$ cat src/rtl/fpu_sequencer.sv
// fpu_sequencer: command FSM that loads R1/R2, pulses fpu_add/fpu_sub and writes the result back to R1
// FPU_SEQ_CMD_QUEUE_EN adds a 2-entry in-order command FIFO in front of the FSM
module fpu_sequencer #(
    parameter int ADD_LAT = 5,
    parameter int SUB_LAT = 6,
    parameter int CNT_W   = 4
) (
    input  logic        clk,
    input  logic        rst_n,
    input  logic        cmd_valid,
    output logic        cmd_ready,
    input  logic [2:0]  cmd_op,
    input  logic [6:0]  cmd_e,
    input  logic [14:0] cmd_m,
    output logic        res_valid,
    output logic [6:0]  res_e,
    output logic [14:0] res_m,
    output logic        busy,
    output logic        fpu_rst,
    output logic        fpu_add,
    output logic        fpu_sub,
    output logic [6:0]  fpu_reg1_e,
    output logic [14:0] fpu_reg1_m,
    output logic [6:0]  fpu_reg2_e,
    output logic [14:0] fpu_reg2_m,
    input  logic [6:0]  fpu_res_e,
    input  logic [14:0] fpu_res_m,
    input  logic        fpu_idle
);
    typedef enum logic [1:0] {IDLE, ISSUE, WAIT, WRITE} state_t;
    state_t state, state_nx;
    logic [6:0] r1_e, r2_e;
    logic [14:0] r1_m, r2_m;
    logic [CNT_W-1:0] cnt;
    logic op_sub;
    logic hv, go, start;
    logic [2:0] hop;
    logic [6:0] he;
    logic [14:0] hm;

    assign go    = hv & (state == IDLE) & fpu_idle & !fpu_rst;
    assign start = go & (hop == 3'd3 | hop == 3'd4);

`ifdef FPU_SEQ_CMD_QUEUE_EN
    logic [24:0] q [2];
    logic wp, rp, push;
    logic [1:0] fill;

    assign cmd_ready = fill != 2'd2;
    assign push = cmd_valid & cmd_ready;
    assign hv = fill != 2'd0;
    assign {hop, he, hm} = q[rp];

    always_ff @(posedge clk or negedge rst_n) begin
        if (!rst_n) begin
            wp <= 1'b0;
            rp <= 1'b0;
            fill <= 2'd0;
            q[0] <= '0;
            q[1] <= '0;
        end else begin
            if (push) q[wp] <= {cmd_op, cmd_e, cmd_m};
            wp <= wp ^ push;
            rp <= rp ^ go;
            fill <= fill + {1'b0, push} - {1'b0, go};
        end
    end
`else
    assign cmd_ready = (state == IDLE) & fpu_idle & !fpu_rst;
    assign hv  = cmd_valid;
    assign hop = cmd_op;
    assign he  = cmd_e;
    assign hm  = cmd_m;
`endif

    always_comb begin
        state_nx = state == IDLE  ? (start ? ISSUE : IDLE) :
                   state == ISSUE ? WAIT :
                   state == WAIT  ? (cnt == CNT_W'(1) ? WRITE : WAIT) : IDLE;
    end

    always_ff @(posedge clk or negedge rst_n) begin
        if (!rst_n) begin
            state <= IDLE;
            {r1_e, r1_m} <= '0;
            {r2_e, r2_m} <= '0;
            {res_e, res_m} <= '0;
            cnt <= '0;
            op_sub <= 1'b0;
            res_valid <= 1'b0;
            fpu_rst <= 1'b1;
        end else begin
            state <= state_nx;
            fpu_rst <= 1'b0;
            res_valid <= 1'b0;
            if (go && hop == 3'd1) {r1_e, r1_m} <= {he, hm};
            if (go && hop == 3'd2) {r2_e, r2_m} <= {he, hm};
            if (go && hop == 3'd5) begin
                {res_e, res_m} <= {r1_e, r1_m};
                res_valid <= 1'b1;
            end
            if (start) op_sub <= hop == 3'd4;
            if (state == ISSUE) cnt <= op_sub ? CNT_W'(SUB_LAT) : CNT_W'(ADD_LAT);
            else if (state == WAIT) cnt <= cnt - CNT_W'(1);
            // operands stay frozen until this write-back, so the fpu sees stable inputs
            if (state == WRITE) begin
                {r1_e, r1_m} <= {fpu_res_e, fpu_res_m};
                {res_e, res_m} <= {fpu_res_e, fpu_res_m};
                res_valid <= 1'b1;
            end
        end
    end

    assign busy = state != IDLE;
    assign fpu_add = (state == ISSUE) & !op_sub;
    assign fpu_sub = (state == ISSUE) & op_sub;
    assign fpu_reg1_e = r1_e;
    assign fpu_reg1_m = r1_m;
    assign fpu_reg2_e = r2_e;
    assign fpu_reg2_m = r2_m;
endmodule
$ cat config.mk
export PLATFORM = ihp-sg13g2
export DESIGN_NAME = fpu_sequencer
export DESIGN_NICKNAME = d
export VERILOG_FILES = /design/src/rtl/fpu_sequencer.sv
export SDC_FILE = /design/constraint.sdc
export NUM_CORES = 1
export LEC_CHECK = 0
export ABC_AREA = 1
export BUFFER_PORTS_ARGS = -buffer_cell sg13g2_buf_2
export CORE_MARGIN = 24
export CORE_UTILIZATION = 42
export DETAILED_ROUTE_END_ITERATION = 16
export GPL_ROUTABILITY_DRIVEN = 0
export PLACE_DENSITY = 0.7
export SYNTH_ARGS = -nofsm -noshare
export SYNTH_HDL_FRONTEND = slang
export SYNTH_SLANG_ARGS = --single-unit
export TNS_END_PERCENT = 30
$ cat constraint.sdc
create_clock -name clk -period 1 [get_ports clk]
set_input_delay 0.05 -clock clk [delete_from_list [all_inputs] [get_ports clk]]
set_output_delay 0.05 -clock clk [all_outputs]
set_load 0.005 [all_outputs]
==> flow_summary.toml, run 1 <==
[status]
outcome = "finished, violations left"
violations = "max-fanout violations, negative setup slack"

[die]
fp.dieW_um = 174
start_util = 0.437
coreArea_mm2 = 0.0152
dieArea_mm2 = 0.0302
pin_count = 123
rows = 32
nWellTaps = 0
die_h_um = 174

[route]
vias = 3719
ant_nets = 0
vias_per_cell = 5.50
first_pass_iters = 4
drc = 0
routed_wl_um = 17600
wl_per_cell_um = 26.0
drt-initial-drc-count = 169

[critical_path]
start_kind = "flop"
crit_type = "reg2reg"
worst_path_most_repeated_cell = "nand2_2"
path_delay_family = "simple AND/OR/NAND/NOR gates"
slowest_delay_ns = 0.20
critPathMaxFanout = 8
required_ns = 1.21
end_kind = "flop"
worstPathArrival_ns = 1.25
path_cells = "inv_4 -> nand2_2 -> nor3_2 -> nand3_1 -> buf_4 -> nand2_2 -> buf_8 -> nand2_2 -> nand2_2"
cp_num_buf_inv = 3
cpMaxStageDelayCell = "dfrbpq_2"

[final_layout]
insertedDiodeCount = 0
nFillCells = 760
finalNetCount = 724
layout_common_cells = "buf_2 (135), nand2_1 (75), dfrbpq_1 (73)"
ff_latch_area_mm2 = 0.00368
drive_gt1_frac = 0.392
area_growth_pct = 47.8
multiInputGateArea_mm2 = 0.00252
final_common_cell = "buf_2"

[synth]
yosys_warnings = 1
yosysUniqueCellTypes = 21
synth_top_area_frac = 0.552
synth_comb_area_leader = "simple AND/OR/NAND/NOR gates"
syn_nets = 488
ys_seq_area_frac = 0.552
postSynthCellCount = 437
synth-simple-area-share = 0.256
syn-mean-instance-area_um2 = 15.2
synthMuxAreaShare = 0
netlist_area_mm2 = 0.00665
synth_xor_area_frac = 0
synth-compound-area-share = 0.0974
ys_top_cells_by_area = "dfrbpq_1 (55%), nand2_1 (13%), o21ai_1 (9.5%)"
synth_top_area_cell = "dfrbpq_1"
ys_seq_elements = 75

[clock_tree]
cts_max_path_buffers = 2
cts_tree = "built"
cts.sinks = 75
cts_buffers = 17
htree_levels = 4
root_buffer = "buf_4"
clk_pin_slew_ns = 0.03
clkLatencyLatePin_ns = 0.33

[timing]
fmax_ghz = 0.966
layout_setup_ws_ns = -0.0347
fin_skew_ns = 0.00369
slew_viol_final = 0
drv_fanout = 1
final.period_utilization = 1.03
rsz0062_at_grt = "yes"
final_hold_viol_count = 0
tightest_slew_ns = 0.219
max_slew_margin = 0.913
whs_ns = 0.00828
period_minus_slack_ns = 1.03
setup_violations = 40

[power]
power.density_mw_per_mm2 = 1150
switchingPower_mw = 2.77
ir_worst_vdd_uv = 20200
intPower_mw = 8.53
power.leakage_nw = 422
pwr-share-clk = 0.180
switching_share = 0.245
p_seq_frac = 0.552
comb_power_share = 0.269

[global_route]
antenna_found_initial = 0
grt_first_pass_wirelength_um = 26500
grt_overflow = 0
grt_start_max_net_pins = 17
track_usage = 0.0771
grt_pass1_vias = 3800

[placed_design]
hpwl_um = 13600
place_ws_ns = -0.0766
port_buffers = 122

[job]
cap_violations = 0

[hold_path]
hold_path_class = "in2reg"
## cells by family after synthesis
kind of cell           count (synthesis)
DFF                                   75
buffers and inverters                 82
and+or+nand+nor                      208
AOI/OAI and AO/OA                     71
other                                  1
## worst reg2reg max path: stages (launching register included)
cell and delay [ns]:
dfrbpq_2 0.20, inv_4 0.03, nand2_2 0.05, nor3_2 0.13, nand3_1 0.11, buf_4 0.11, nand2_2 0.08, buf_8 0.11
nand2_2 0.06, nand2_2 0.03
## layout make-up
cell class | count | share of cell area
flip-flops and latches | 75 | 0.374
multi-input cells | 279 | 0.257
tie cells | 1 | 0.000738
clock inverters | 5 | 0.00277
inverters | 55 | 0.0319
clock buffers | 17 | 0.0399
repair buffers | 244 | 0.294
## synthesized netlist by cell type (all sizes together)
cell,n
inv,55
nand2,141
nor3,3
a21o,1
nand2b,1
tiehi,1
nand3,49
nor2,10
nor2b,2
o21ai,70
nor4,1
and2,1
dfrbpq,75
buf,27
## power by group through the flow
stage / Sequential (mW) / Combinational, mW / Clock (mW)
2_1_floorplan: 6.18 / 1.23 / 0
3_3_place_gp: 6.24 / 2.72 / 0
3_5_place_dp: 6.28 / 2.76 / 0
4_1_cts: 6.25 / 2.93 / 2.05
5_1_grt: 6.37 / 3.38 / 2.18
6_report: 6.24 / 3.04 / 2.03
## metal layers
layer / wire length [µm] / global-route usage
Metal5: 0 / 0
Metal4: 613 / 0.00102
Metal3: 7040 / 0.114
Metal2: 9930 / 0.203
## worst paths after layout
kind                               start        endpoint  slack [ns]  depth (start not counted)
max                             state[0]   fpu_reg1_m[7]       -0.03                          9
min                        fpu_res_m[14]  fpu_reg1_m[14]       0.008                          5
max reg2reg                     state[0]   fpu_reg1_m[7]       -0.03                          9
min reg2reg                fpu_reg2_e[0]   fpu_reg2_e[0]        0.29                          2
max in group asynchronous          rst_n        res_m[9]        0.28                          4
min in group asynchronous          rst_n   fpu_reg2_e[3]        0.35                          2
## stage by stage
step	utilization	instance area [µm²]	TNS [ns]	std cells	power, mW
final	0.646	9830	-0.550	676	11.3
after global routing	0.646	9830	-4.71	676	11.9
after CTS	0.627	9530	-0.441	668	11.2
after detailed placement	0.552	8390	-1.71	607	9.04
after global placement	0.552	8390	-0.661	607	8.96
after floorplan	-	6650	0	437	7.41
## timing repair
action,CTS,global route
pin swaps,3,5
setup endpoints to repair,54,71
hold endpoints to repair,41,4
resized for setup,26,47
hold buffers,36,4
setup buffers,3,4
## registers in the layout, indices dropped and copies added (netlist names)
name	flops
fpu_reg2_e	7
state	2
fpu_reg1_m	15
fpu_reg2_m	15
fpu_rst	1
fpu_reg1_e	7
res_e	7
res_valid	1
res_m	15
cnt	4
op_sub	1
(Power assumes the default switching activity.)
==> run 2, diff against run 1 <==
--- a/config.mk
+++ b/config.mk
@@ -11,7 +11,7 @@
 export CORE_UTILIZATION = 42
 export DETAILED_ROUTE_END_ITERATION = 16
 export GPL_ROUTABILITY_DRIVEN = 0
-export PLACE_DENSITY = 0.7
+export PLACE_DENSITY = 0.68
 export SYNTH_ARGS = -nofsm -noshare
 export SYNTH_HDL_FRONTEND = slang
 export SYNTH_SLANG_ARGS = --single-unit
==> constraint.sdc (replaced) <==
create_clock -name clk -period 1.1 [get_ports clk]
set_input_delay 0.055 -clock clk [delete_from_list [all_inputs] [get_ports clk]]
set_output_delay 0.055 -clock clk [all_outputs]
set_load 0.005 [all_outputs]
==> run 2 against run 1 <==
The flow finishes with violations (max-fanout violations). Maximum frequency shrank 3.9%. Die area is the same. Cell area shrank 4.3%. Non-clock buffer count shrank 12. Combinational power shrank 16%. Register-to-register slack gained 0.06 ns. Global-route usage shrank 0.24 points. First-iteration DRC count grew 4.1%. Cell count shrank 1.8%. Critical endpoint is now res_m[13].
==> flow_summary.toml, run 2 (synthesized netlist as in run 1, its figures left out) <==
[status]
outcome = "finished, violations left"
violations = "max-fanout violations"

[die]
nWellTaps = 0
fp.dieW_um = 174
start_util = 0.437
rows = 32
pin_count = 123
dieArea_mm2 = 0.0302
coreArea_mm2 = 0.0152
die_h_um = 174

[route]
first_pass_iters = 4
vias_per_cell = 5.39
drc = 0
routed_wl_um = 17000
drt-initial-drc-count = 176
wl_per_cell_um = 25.6
vias = 3576
ant_nets = 0

[final_layout]
drive_gt1_frac = 0.333
nFillCells = 795
finalNetCount = 712
final_area_mm2 = 0.00941
final_common_cell = "buf_2"
area_growth_pct = 41.4
insertedDiodeCount = 0
layout_common_cells = "buf_2 (141), nand2_1 (103), dfrbpq_1 (73)"

[timing]
fin_skew_ns = 0.00404
max_slew_margin = 0.909
final_hold_viol_count = 0
period_minus_slack_ns = 1.08
drv_fanout = 1
rsz0062_at_grt = "yes"
slew_viol_final = 0
layout_setup_ws_ns = 0.0232
fin_tns_setup_ns = 0
final.period_utilization = 0.979
whs_ns = 0.0116
tightest_slew_ns = 0.227
fmax_ghz = 0.929
setup_violations = 0

[power]
p_seq_frac = 0.564
p_total_mw = 10.0
power.density_mw_per_mm2 = 1070
switching_share = 0.240
intPower_mw = 7.63
switchingPower_mw = 2.41
comb_power_share = 0.253
power.leakage_nw = 438
ir_worst_vdd_uv = 29500
pwr-share-clk = 0.183

[critical_path]
end_kind = "flop"
crit_type = "reg2reg"
worstPathArrival_ns = 1.29
required_ns = 1.32
critPathMaxFanout = 5
start_kind = "flop"

[hold_path]
hold_path_class = "in2reg"

[clock_tree]
cts_max_path_buffers = 2
htree_levels = 4
cts_tree = "built"
root_buffer = "buf_4"
cts.sinks = 75
clk_pin_slew_ns = 0.03
cts_buffers = 17
clkLatencyLatePin_ns = 0.34

[global_route]
track_usage = 0.0746
grt_start_max_net_pins = 17
grt_overflow = 0
antenna_found_initial = 0
grt_first_pass_wirelength_um = 25300
grt_pass1_vias = 3695

[placed_design]
port_buffers = 122
dpl_cell_area_mm2 = 0.00804
hpwl_um = 13100
place_ws_ns = 0.0102

[job]
cap_violations = 0
[run 2: changes by cell type in the layout (fill, tap and decap cells not counted), sizes merged]
cell,before,now
dlygate4sd3,40,45
buf,221,204
[run 2: power groups by stage]
stage	clock, mW	combinational [mW]	sequential (mW)
floorplan	0	1.12	5.61
CTS	1.87	2.53	5.66
global placement	0	2.39	5.67
global route	1.97	2.86	5.76
finish	1.84	2.54	5.66
detailed placement	0	2.42	5.69
[run 2: timing repair]
action                                  CTS  global route
pin swaps                                 1             4
endpoints found under the hold margin    52             0
endpoints found under the setup margin    1            52
gates resized for setup                   0            32
setup buffers                             1             8
hold buffers                             45             0
[run 2: layout make-up]
class / instances / area (µm²) / share of cell area
tie cells: 1 / 7.26 / 0.000771
clock inverters: 5 / 27.2 / 0.00289
flip-flops and latches: 75 / 3680 / 0.391
multi-input cells: 279 / 2410 / 0.256
inverters: 55 / 310 / 0.0330
repair buffers: 232 / 2590 / 0.275
clock buffers: 17 / 392 / 0.0417
[run 2: critical path, cell delays in order, from the launching register on]
cell and delay [ns]:
dfrbpq_2 0.20, inv_4 0.03, nand2_2 0.06, nor3_2 0.15, nand3_1 0.13, buf_4 0.11
nand2_2 0.07, buf_2 0.12, nand2_2 0.05, nand2_1 0.04
[run 2: routing by layer]
layer,vias up,GRT usage,wire (µm)
Metal1,1884,-,-
Metal3,97,0.112,6920
Metal2,1595,0.191,9250
Metal5,-,0,0
Metal4,0,0.00421,793
[run 2: worst paths after layout]
| check | endpoint | slack [ns] | startpoint | cells after the start |
|---|---|---|---|---|
| worst max-delay path | res_m[13] | 0.02 | state[0] | 9 |
| min in group asynchronous | fpu_reg2_e[3] | 0.31 | rst_n | 2 |
| worst max register to register | res_m[13] | 0.02 | state[0] | 9 |
| max in group asynchronous | res_m[3] | 0.40 | rst_n | 4 |
| worst min-delay path | fpu_reg1_m[0] | 0.01 | fpu_res_m[0] | 5 |
| worst min register to register | fpu_reg2_m[7] | 0.29 | fpu_reg2_m[7] | 2 |
[run 2: stage by stage]
| stage | utilization | instances |
|---|---|---|
| floorplan | - | 437 |
| global placement | 0.529 | 588 |
| detailed placement | 0.529 | 588 |
| CTS | 0.605 | 656 |
| global route | 0.619 | 664 |
| finish | 0.619 | 664 |
==> run 3, diff against run 2 <==
--- a/config.mk
+++ b/config.mk
@@ -11,7 +11,7 @@
 export CORE_UTILIZATION = 42
 export DETAILED_ROUTE_END_ITERATION = 16
 export GPL_ROUTABILITY_DRIVEN = 0
-export PLACE_DENSITY = 0.68
+export PLACE_DENSITY_LB_ADDON = 0.3
 export SYNTH_ARGS = -nofsm -noshare
 export SYNTH_HDL_FRONTEND = slang
 export SYNTH_SLANG_ARGS = --single-unit
==> run 3 against run 2 <==
The run still ends with max-fanout violations unresolved. First-iteration DRC count increased by 39%. Combinational power hardly changed. Via count shrank 0.31%. Non-clock buffer count fell by 4. Utilization down 0.60 points. Setup slack better by 0.0028 ns. Power is 0.17% higher. Sequential power is essentially flat. Sequential cell count unchanged. Cell count down 0.60%. Hold slack got worse by 0.0056 ns. Critical path depth unchanged. Critical path type unchanged.
==> flow_summary.toml, run 3 (synthesized netlist as in run 1, its figures left out) <==
[status]
outcome = "finished, violations left"
violations = "max-fanout violations"

[power]
power.leakage_nw = 437
power.density_mw_per_mm2 = 1080
ir_worst_vdd_uv = 16700

[timing]
fin_skew_ns = 0.00939
slew_viol_final = 0
final.period_utilization = 0.976
fmax_ghz = 0.931
layout_setup_ws_ns = 0.0261
period_minus_slack_ns = 1.07
tightest_slew_ns = 0.209
max_slew_margin = 0.917
setup_violations = 0
drv_fanout = 1
final_hold_viol_count = 0
rsz0062_at_grt = "yes"

[die]
pin_count = 123
coreArea_mm2 = 0.0152
rows = 32
dieArea_mm2 = 0.0302
nWellTaps = 0
start_util = 0.437
fp.dieW_um = 174
die_h_um = 174

[critical_path]
end_kind = "flop"
critPathMaxFanout = 8
path_cells = "inv_2 -> nand2_2 -> nor3_2 -> nand3_1 -> buf_4 -> nand2_2 -> buf_8 -> nand2_1 -> nand2_1"
required_ns = 1.32
worstPathArrival_ns = 1.29
crit_type = "reg2reg"
cpMaxStageDelayCell = "dfrbpq_2"
slowest_delay_ns = 0.19
start_kind = "flop"

[clock_tree]
clkLatencyLatePin_ns = 0.34
root_buffer = "buf_4"
cts_tree = "built"
cts_buffers = 17
cts.sinks = 75
clk_pin_slew_ns = 0.03
cts_max_path_buffers = 2
htree_levels = 4

[final_layout]
final_common_cell = "buf_2"
nFillCells = 821
drive_gt1_frac = 0.324
finalNetCount = 708
final_area_mm2 = 0.00932
layout_common_cells = "buf_2 (138), nand2_1 (107), dfrbpq_1 (73)"
insertedDiodeCount = 0
area_growth_pct = 40.1
final_cells = 660

[route]
vias = 3565
drc = 0
drt-initial-drc-count = 244
wl_per_cell_um = 25.7
vias_per_cell = 5.40
first_pass_iters = 4
ant_nets = 0
routed_wl_um = 17000

[placed_design]
hpwl_um = 13500
place_ws_ns = -0.0108
dpl_cell_area_mm2 = 0.00812
dp_cells = 595
port_buffers = 122

[job]
cap_violations = 0

[hold_path]
hold_path_class = "in2reg"

[global_route]
grt_start_max_net_pins = 17
grt_pass1_vias = 3711
antenna_found_initial = 0
grt_first_pass_wirelength_um = 25800
grt_overflow = 0
track_usage = 0.0761
[run 3: final cells by class]
type | instances | area [µm²] | share of cell area
Sequential cell | 75 | 3680 | 0.395
Clock inverter | 5 | 27.2 | 0.00292
Timing Repair Buffer | 228 | 2510 | 0.269
Tie cell | 1 | 7.26 | 0.000779
Inverter | 55 | 310 | 0.0333
Multi-Input combinational cell | 279 | 2400 | 0.257
Clock buffer | 17 | 392 | 0.0421
[run 3: repair_timing]
item / CTS / global route
pin swaps: 0 / 7
setup buffers: 0 / 8
hold endpoints to repair: 40 / 0
endpoints found under the setup margin: 8 / 52
gates resized for setup: 1 / 29
hold buffers: 35 / 0
[run 3: critical path, delay by kind of cell (launching register included)]
family | cells | cell delay, ns
simple gates | 6 | 0.51
buf+inv | 3 | 0.26
flops | 1 | 0.19
[run 3: worst paths after layout]
check                               startpoint              to  slack, ns  depth (start not counted)
worst max-delay path                  state[1]   fpu_reg1_m[8]       0.03                          9
worst min-delay path              fpu_res_e[0]   fpu_reg1_e[0]      0.006                          5
worst max register to register        state[1]   fpu_reg1_m[8]       0.03                          9
worst min register to register  fpu_reg2_m[10]  fpu_reg2_m[10]       0.29                          2
max in group asynchronous                rst_n  fpu_reg2_m[10]       0.39                          4
min in group asynchronous                rst_n       res_m[12]       0.34                          2
[run 3: metal layers]
metal | track usage | routed length (µm)
Metal2 | 0.198 | 9330
Metal3 | 0.113 | 6870
Metal4 | 0.00276 | 758
Metal5 | 0 | 0
[run 3: stage by stage]
step           setup TNS, ns  hold slack (ns)  utilization  total power, mW
4_1_cts                    0          0.00290        0.599             10.1
2_1_floorplan              0            0.152            -             6.73
3_3_place_gp               0            0.259        0.534             8.10
5_1_grt                -1.37          0.00399        0.613             10.6
3_5_place_dp         -0.0166            0.268        0.534             8.15
6_report                   0          0.00600        0.613             10.1
[run 3: power breakdown]
part / internal (mW) / switching, mW / total, mW
registers: 5.22 / 0.452 / 5.67
clock network: 1.11 / 0.715 / 1.82
logic: 1.31 / 1.25 / 2.57
